==> src/rtl/register_file.sv <==
// register_file: 24-bit GPR file feeding the ALU A/B operand buses.
// R0 reads as zero and has no storage; R1..R(N-1) clear asynchronously on reset.
// Reads are purely combinational from stored state with no write bypass, so
// the single-cycle loop (read -> ALU -> WriteData) stays free of comb cycles.

// One storage register; written on the rising edge when selected.
module register_file_cell #(
  parameter int WIDTH = 24
) (
  input  logic             clk,
  input  logic             rst_n,
  input  logic             we,
  input  logic [WIDTH-1:0] d,
  output logic [WIDTH-1:0] q
);

  // Async clear wins over any write in the same cycle.
  always_ff @(posedge clk or negedge rst_n) begin
    if (!rst_n)  q <= '0;
    else if (we) q <= d;
  end

endmodule

module register_file #(
  parameter int WIDTH  = 24,
  parameter int ADDR_W = 2
) (
  input  logic              Clock,
  input  logic              Reset,
  input  logic              RegWrite,
  input  logic [ADDR_W-1:0] RS,
  input  logic [ADDR_W-1:0] RT,
  input  logic [ADDR_W-1:0] RD,
  input  logic [WIDTH-1:0]  WriteData,
  input  logic [ADDR_W-1:0] DbgAddr,
  output logic [WIDTH-1:0]  ReadData1,
  output logic [WIDTH-1:0]  ReadData2,
  output logic [WIDTH-1:0]  DbgData
);

  localparam int NREGS = 2**ADDR_W;

  typedef struct packed {
    logic              en;
    logic [ADDR_W-1:0] addr;
    logic [WIDTH-1:0]  data;
  } wr_req_t;

  wr_req_t                       wr;
  logic [NREGS-1:0]              wsel;
  logic [NREGS-1:0][WIDTH-1:0]   regs;

  assign wr = '{en: RegWrite, addr: RD, data: WriteData};

  // One-hot write select; slot 0 never selected so R0 writes are dropped.
  always_comb begin
    wsel = '0;
    for (int i = 1; i < NREGS; i++)
      wsel[i] = wr.en && (wr.addr == ADDR_W'(i));
  end

  assign regs[0] = '0;

  genvar g;
  generate
    for (g = 1; g < NREGS; g++) begin : g_reg
      register_file_cell #(.WIDTH(WIDTH)) u_cell (
        .clk   (Clock),
        .rst_n (Reset),
        .we    (wsel[g]),
        .d     (wr.data),
        .q     (regs[g])
      );
    end
  endgenerate

  // Three independent combinational read ports; address 0 hits the zero slot.
  assign ReadData1 = regs[RS];
  assign ReadData2 = regs[RT];
  assign DbgData   = regs[DbgAddr];

endmodule
==> config.mk <==
export PLATFORM = ihp-sg13g2
export DESIGN_NAME = register_file
export DESIGN_NICKNAME = d
export VERILOG_FILES = /design/src/rtl/register_file.sv
export SDC_FILE = /design/constraint.sdc
export NUM_CORES = 1
export LEC_CHECK = 0
export BUFFER_PORTS_ARGS = -buffer_cell sg13g2_buf_2
export CORE_MARGIN = 20
export CORE_UTILIZATION = 35
export DETAILED_ROUTE_END_ITERATION = 8
export PLACE_DENSITY = 0.56
export REMOVE_ABC_BUFFERS = 1
export SLEW_MARGIN = 10
export SYNTH_ARGS = -nofsm -noshare
export SYNTH_HDL_FRONTEND = slang
export SYNTH_SLANG_ARGS = --single-unit
==> constraint.sdc <==
create_clock -name Clock -period 0.85 [get_ports Clock]
set_input_delay 0.0425 -clock Clock [delete_from_list [all_inputs] [get_ports Clock]]
set_output_delay 0.0425 -clock Clock [all_outputs]
set_load 0.005 [all_outputs]
==> reports/results.ini, run 1 <==
[run_status]
status=finished, violations left
failed_checks=max-fanout violations, negative setup slack

[sta]
drv_slew=0
fin_ws_ns=-0.0736
drv_fanout=1
fin_crit_sh_pct=109
timing.final.crit_period_ns=0.924
timing.fmax_ghz=1.08
finClkSkew_ns=0
rsz0062_at_grt=true
slew_headroom_pct=91.1
finalSetupViolations=48
hold_viol_final=0
tightest_slew_ns=0.224

[layout]
mostFrequentLayoutCell=mux2_1
fill_cells=1270
regMostFlops=g.u_cell.q
mostFrequentLayoutCells=mux2_1, buf_2, buf_1
layout.cells.non_filler=657
fin_nets=686
largest_register_ffs=72
largest_registers=g.u_cell.q (72)
area_growth_pct=40.0
layout-drive-gt1-share_pct=38.4
utilization_pct=50.3
diodes=0
postLayoutCellArea_sq_um=11200

[clock_network]
cts_tree=done
clk_latency_ns=0.29
root_buffer=buf_8
max-clock-path-buffers=2
cts.htree.levels=4
cts_made_buffers=17
clk_pin_slew_ns=0.03
cts.sinks=72

[worst_setup_path]
crit_required_ns=0.81
worst_setup_path_end_kind=output port
cp-start-kind=flop
cp_max_fo=4
startpoint=g_reg[3].u_cell.q[23]$_DFFE_PN0P_
cp.arrival_ns=0.88
timing.rr.start=g_reg[1].u_cell.q[17]$_DFFE_PN0P_
critPathKind=flop to output port
rrSetupSlack_ns=0.30

[min_path]
min_path_type=primary input to asynchronous set/reset pin

[detailed_routing]
drt_iter0_drc=223
antenna_left=0
dr.pass1.iters=4
drcViolationCount=0
drt-total-wl_um=20800
avgRoutedWirePerCell_um=31.6
viasPerCell=5.92
dr_total_vias=3892

[floorplan]
start_util_pct=35.9
dieArea_sq_um=36500
row_count=39
die_h_um=191
core_area_sq_um=22200
taps=0
ios=107
dieWidth_um=191

[synthesis]
yosysWarnings=1
synth_cells=403
synth.avg_cell_area_sq_um=19.8
synth_area_sq_um=7980
yosys_register_bits=72
synth_cell_type_count=15
ys_seq_area_share_pct=44.2

[pwr]
p_leak_nw=788
cellPowerDensity_nw_per_um2=1120
power_mw=12.5
peakVddDrop_v=0.0232

[grt]
grt_pass1_vias=4153
grt_util_all_layers_pct=7.55
grt_max_degree=17
antenna_found_initial=0
grt.overflow.total=0
grt_pass1_wl_um=30500

[placement]
placedInstanceArea_sq_um=9340
hpwl_um=15300
dp.cells=539
portBuffers=106
place.gp.congestion=0.548

[flow_run]
drv_cap=0

-- cell usage after synthesis --
library cell | instances | area, sq um
nand3b_1 | 1 | 12.7
nand2_2 | 1 | 10.9
inv_1 | 71 | 386
o21ai_1 | 1 | 9.07
nor2b_1 | 3 | 27.2
dfrbpq_1 | 72 | 3530
buf_4 | 13 | 189
nor2_2 | 1 | 10.9
mux2_1 | 140 | 2540
a22oi_1 | 71 | 770
nand3_1 | 1 | 9.07
nand2_1 | 2 | 14.5
buf_8 | 13 | 307
mux2_2 | 4 | 79.8
buf_2 | 9 | 81.6
-- path summary, 6_finish.rpt --
| check | endpoint | depth (start not counted) |
|---|---|---|
| worst max-delay path | ReadData2[23] | 4 |
| worst min-delay path | g_reg[1].u_cell.q[14]$_DFFE_PN0P_ | 1 |
| worst max register to register | g_reg[1].u_cell.q[17]$_DFFE_PN0P_ | 3 |
| worst min register to register | g_reg[1].u_cell.q[7]$_DFFE_PN0P_ | 1 |
| max in group asynchronous | g_reg[2].u_cell.q[7]$_DFFE_PN0P_ | 3 |
| min in group Clock | g_reg[1].u_cell.q[10]$_DFFE_PN0P_ | 4 |
-- critical path, stage by stage, from the launching register on --
cell      delay, ns
dfrbpq_2       0.19
mux2_1         0.12
a22oi_1        0.13
inv_1          0.07
buf_2          0.09
-- per-stage QoR --
stage / setup WS, ns / TNS, ns / hold slack (ns)
2_1_floorplan: -0.381 / -17.79 / 0.140
3_3_place_gp: 0.0634 / 0 / 0.252
3_5_place_dp: 0.0475 / 0 / 0.254
4_1_cts: -0.0821 / -2.22 / 0.0177
5_1_grt: -0.129 / -5.15 / 0.0103
6_report: -0.0736 / -0.878 / 0.0284
-- layout make-up --
| class | instances | area, sq um | area share [%] |
|---|---|---|---|
| Sequential cell | 72 | 3660 | 32.8 |
| Multi-Input combinational cell | 225 | 3490 | 31.2 |
| Timing Repair Buffer | 264 | 2840 | 25.5 |
| Clock buffer | 17 | 749 | 6.71 |
| Inverter | 71 | 386 | 3.46 |
| Clock inverter | 8 | 43.5 | 0.390 |
-- layer usage --
layer   global-route usage [%]  vias up  share of wire [%]  wire (um)
Metal2                    18.3     1829                 53      10900
Metal4                       0        2                2.0        410
Metal1                       -     1981                  -          -
Metal5                       0        -             0.0096          2
Metal3                    12.6       80                 45       9440
-- what timing repair did --
action	4_1_cts	5_1_grt
gates resized for setup	69	3
pin swaps	55	5
setup buffers	53	16
hold buffers	24	0
endpoints found under the setup margin	72	72
endpoints found under the hold margin	72	0
-- power breakdown --
group / internal (mW) / switching, mW
Combinational: 1.55 / 1.06
Sequential: 5.49 / 0.335
Clock: 2.84 / 1.21
Total: 9.88 / 2.60
-- cell families after synthesis --
group,after synthesis,share of synthesized area (%)
mux,144,32.9
compound gates,72,9.77
flops,72,44.2
buf+inv,106,12.1
simple gates,9,1.07
Note: power is estimated with default switching activity, not from simulation.
==> run 2, diff against run 1 <==
--- a/config.mk
+++ b/config.mk
@@ -11,6 +11,7 @@
 export DETAILED_ROUTE_END_ITERATION = 8
 export PLACE_DENSITY = 0.56
 export REMOVE_ABC_BUFFERS = 1
+export SKIP_LAST_GASP = 1
 export SLEW_MARGIN = 10
 export SYNTH_ARGS = -nofsm -noshare
 export SYNTH_HDL_FRONTEND = slang
==> constraint.sdc (replaced) <==
create_clock -name Clock -period 0.85 [get_ports Clock]
set_input_delay 0.0425 -clock Clock [delete_from_list [all_inputs] [get_ports Clock]]
set_output_delay 0.0425 -clock Clock [all_outputs]
set_load 0.05 [all_outputs]
==> reports/results.ini, run 2 (synthesis gave the netlist of run 1 again) <==
[run_status]
status=finished, violations left
failed_checks=max-fanout violations, negative setup slack

[grt]
grt.overflow.total=0
grt_max_degree=17
globalRoutemetal4Util_pct=0.0989
grt_util_all_layers_pct=7.68
metal2_usage_pct=19.5
antenna_found_initial=0
grt.busiest_layer=Metal2
grt_pass1_wl_um=31300
grt_pass1_vias=4210
gr-usage-metal3_pct=12.0

[detailed_routing]
wirelength_metal2_um=11000
viasPerCell=5.94
dr_wl_metal4_um=930
wl_metal3_um=9110
drt_iter0_drc=233
avgRoutedWirePerCell_um=31.7
antenna_left=0
dr.pass1.iters=4
drcViolationCount=0
drt-total-wl_um=21100
dr_total_vias=3957

[layout]
postLayoutCellArea_sq_um=12100
area_growth_pct=51.6
mostFrequentLayoutCells=mux2_1, buf_1, dfrbpq_2
fin_nets=695
regMostFlops=g.u_cell.q
mostFrequentLayoutCell=mux2_1
layout-drive-gt1-share_pct=39.2
diodes=0
layout.cells.non_filler=666
largest_registers=g.u_cell.q (72)
largest_register_ffs=72

[min_path]
min_path_type=primary input to asynchronous set/reset pin

[floorplan]
core_area_sq_um=22200
row_count=39
dieWidth_um=191
start_util_pct=35.9
taps=0
dieArea_sq_um=36500
ios=107
die_h_um=191

[worst_setup_path]
path_cells=mux2_1 -> a22oi_1 -> inv_2 -> buf_8
max_stage_delay_ns=0.20
critical-path-top-delay-family=flip-flops
cp_num_buf_inv=2
worst_setup_path_end_kind=output port
critPathKind=flop to output port
cp_max_fo=4
crit_slowest_cell=dfrbpq_2
cp.arrival_ns=0.91
crit_required_ns=0.81
cp-start-kind=flop

[placement]
pre_cts_ws_ns=-0.144
hpwl_um=15200
place.gp.congestion=0.545
portBuffers=106
dp.cells=544
placedInstanceArea_sq_um=9380

[sta]
fin_crit_sh_pct=112
drv_fanout=1
rsz0062_at_grt=true
timing.fmax_ghz=1.05
drv_slew=0
finalSetupViolations=72
slew_headroom_pct=90.5
finClkSkew_ns=0
timing.final.crit_period_ns=0.951
tightest_slew_ns=0.238
hold_viol_final=0
fin_ws_ns=-0.101

[pwr]
cellPowerDensity_nw_per_um2=1160
p_leak_nw=766
peakVddDrop_v=0.0185

[clock_network]
cts.sinks=72
max-clock-path-buffers=2
cts_tree=done
clk_pin_slew_ns=0.03
root_buffer=buf_8
cts.htree.levels=4
cts_made_buffers=17
clk_latency_ns=0.29

[flow_run]
drv_cap=0

==> run 2: changes by cell type in the layout (fill, tap and decap cells not counted), sizes merged <==
cell,change
buf,+9
==> run 2: layout make-up <==
cell class / instances / area, sq um
inverter: 71 / 405
clock buffer: 17 / 749
fill: 1178 / 10100
timing repair buffer: 273 / 3760
sequential: 72 / 3660
multi-input combinational: 225 / 3490
clock inverter: 8 / 43.5
==> run 2: report_power, final <==
part | switching (mW) | total [mW] | internal (mW)
logic | 2.03 | 4.21 | 2.17
registers | 0.369 | 5.86 | 5.49
clock network | 1.17 | 4.01 | 2.84
total | 3.57 | 14.1 | 10.5
==> run 2: metal layers <==
metal / share of wire (%) / vias up
Metal2: 52 / 1830
Metal5: 0 / -
Metal1: - / 1995
Metal3: 43 / 132
Metal4: 4.4 / 0
==> run 2: what timing repair did <==
item                       in CTS  in global routing
hold buffers                   24                  0
setup endpoints to repair      72                 72
setup buffers                  58                 15
hold endpoints to repair       72                  0
gates cloned                    0                  0
resized for setup             184                 21
pin swaps                      47                  9
==> run 2: metrics by stage <==
step	utilization (%)	hold WS, ns	power, mW	TNS, ns
after floorplan	-	0.140	7.73	-26.14
after global placement	42.2	0.249	8.85	-0.148
after detailed placement	42.2	0.252	8.89	-1.22
after CTS	53.5	0.0996	13.9	-3.91
after global routing	54.5	0.107	14.5	-7.14
final	54.5	0.107	14.1	-2.97
==> run 2: path summary, 6_finish.rpt <==
kind,from,to,slack (ns),depth (start not counted)
setup / recovery,g_reg[3].u_cell.q[13]$_DFFE_PN0P_,ReadData1[13],-0.10,4
hold / removal,Reset,g_reg[3].u_cell.q[22]$_DFFE_PN0P_,0.11,2
setup reg to reg,g_reg[3].u_cell.q[1]$_DFFE_PN0P_,g_reg[3].u_cell.q[1]$_DFFE_PN0P_,0.27,3
hold reg to reg,g_reg[2].u_cell.q[23]$_DFFE_PN0P_,g_reg[2].u_cell.q[23]$_DFFE_PN0P_,0.33,1
max in group asynchronous,Reset,g_reg[2].u_cell.q[16]$_DFFE_PN0P_,0.19,5
min in group Clock,RD[1],g_reg[1].u_cell.q[3]$_DFFE_PN0P_,0.11,4
==> run 3, diff against run 2 <==
--- a/config.mk
+++ b/config.mk
@@ -6,10 +6,12 @@
 export NUM_CORES = 1
 export LEC_CHECK = 0
 export BUFFER_PORTS_ARGS = -buffer_cell sg13g2_buf_2
+export CELL_PAD_IN_SITES_DETAIL_PLACEMENT = 0
+export CELL_PAD_IN_SITES_GLOBAL_PLACEMENT = 1
 export CORE_MARGIN = 20
 export CORE_UTILIZATION = 35
 export DETAILED_ROUTE_END_ITERATION = 8
-export PLACE_DENSITY = 0.56
+export PLACE_DENSITY = 0.67
 export REMOVE_ABC_BUFFERS = 1
 export SKIP_LAST_GASP = 1
 export SLEW_MARGIN = 10
==> constraint.sdc (replaced) <==
create_clock -name Clock -period 0.9 [get_ports Clock]
set_input_delay 0.045 -clock Clock [delete_from_list [all_inputs] [get_ports Clock]]
set_output_delay 0.045 -clock Clock [all_outputs]
set_load 0.05 [all_outputs]
==> reports/results.ini, run 3 (synthesis gave the netlist of run 1 again) <==
[placement]
place.gp.congestion=0.549
pre_cts_ws_ns=0.0196
dp.cells=540
placedInstanceArea_sq_um=9280
hpwl_um=14800
portBuffers=106

[layout]
mostFrequentLayoutCell=mux2_1
postLayoutCellArea_sq_um=11900
layout.cells.non_filler=654
largest_register_ffs=72
area_growth_pct=49.3
utilization_pct=53.6
diodes=0
fin_nets=683
layout-drive-gt1-share_pct=40.7
regMostFlops=g.u_cell.q
mostFrequentLayoutCells=mux2_1, buf_1, dfrbpq_2
largest_registers=g.u_cell.q (72)

[flow_run]
drv_cap=0

[sta]
timing.final.crit_period_ns=0.923
rsz0062_at_grt=true
hold_ws_ns=0.0203
fin_ws_ns=-0.0235
setup_tns_ns=-0.116
finalSetupViolations=19
hold_viol_final=0
slew_headroom_pct=90.3
finClkSkew_ns=0
tightest_slew_ns=0.243
fin_crit_sh_pct=103
timing.fmax_ghz=1.08
drv_fanout=1
drv_slew=0

[detailed_routing]
avgRoutedWirePerCell_um=30.7
dr_total_vias=3804
drt-total-wl_um=20100
dr.pass1.iters=4
viasPerCell=5.82
drcViolationCount=0
drt_iter0_drc=213
antenna_left=0

[clock_network]
clk_pin_slew_ns=0.03
root_buffer=buf_8
cts.htree.levels=4
cts_made_buffers=17
cts_tree=done
clk_latency_ns=0.29
max-clock-path-buffers=2
cts.sinks=72

[grt]
grt_pass1_wl_um=30500
grt.overflow.total=0
antenna_found_initial=0
grt_util_all_layers_pct=7.44
grt_pass1_vias=4178
grt_max_degree=17

[worst_setup_path]
cp-start-kind=flop
max_stage_delay_ns=0.20
crit_required_ns=0.85
rrSetupSlack_ns=0.33
critPathKind=flop to output port
cp_num_buf_inv=2
cp_max_fo=4
path_cells=mux2_1 -> a22oi_1 -> inv_1 -> buf_4
worst_setup_path_end_kind=output port
crit_slowest_cell=dfrbpq_2
critical-path-top-delay-family=flip-flops
cp.arrival_ns=0.88

[run_status]
failed_checks=max-fanout violations, negative setup slack
status=finished, violations left

[pwr]
peakVddDrop_v=0.0193
p_leak_nw=772
cellPowerDensity_nw_per_um2=1110
power_mw=13.2

[floorplan]
ios=107
die_h_um=191
row_count=39
taps=0
start_util_pct=35.9
core_area_sq_um=22200
dieWidth_um=191
dieArea_sq_um=36500

[min_path]
min_path_type=primary input to asynchronous set/reset pin

[run 3: repair_timing]
item	in CTS	in global routing
resized for setup	178	25
setup buffers	52	13
pin swaps	36	16
hold buffers	24	0
endpoints found under the hold margin	72	0
endpoints found under the setup margin	72	72
[run 3: final timing paths]
check	startpoint	endpoint	depth (start not counted)
worst max-delay path	g_reg[3].u_cell.q[10]$_DFFE_PN0P_	DbgData[10]	4
worst min-delay path	Reset	g_reg[1].u_cell.q[1]$_DFFE_PN0P_	1
worst max register to register	g_reg[2].u_cell.q[8]$_DFFE_PN0P_	g_reg[2].u_cell.q[8]$_DFFE_PN0P_	3
worst min register to register	g_reg[2].u_cell.q[20]$_DFFE_PN0P_	g_reg[2].u_cell.q[20]$_DFFE_PN0P_	1
max in group asynchronous	Reset	g_reg[1].u_cell.q[21]$_DFFE_PN0P_	3
min in group Clock	RD[1]	g_reg[1].u_cell.q[9]$_DFFE_PN0P_	4
[run 3: final cells by class]
cell class	count	area [sq um]
Clock inverter	8	43.5
Fill cell	1198	10300
Clock buffer	17	749
Multi-Input combinational cell	225	3490
Sequential cell	72	3660
Inverter	71	410
Timing Repair Buffer	261	3560
[run 3: where the power goes]
group	switching (mW)	total, mW	internal [mW]
logic	1.89	3.88	2.00
registers	0.338	5.52	5.18
clock network	1.10	3.78	2.68
total	3.33	13.2	9.86
[run 3: per-layer routing]
| metal | track usage (%) | wire length (um) |
|---|---|---|
| Metal5 | 0 | 0 |
| Metal4 | 0.297 | 646 |
| Metal3 | 11.8 | 8800 |
| Metal2 | 18.4 | 10600 |
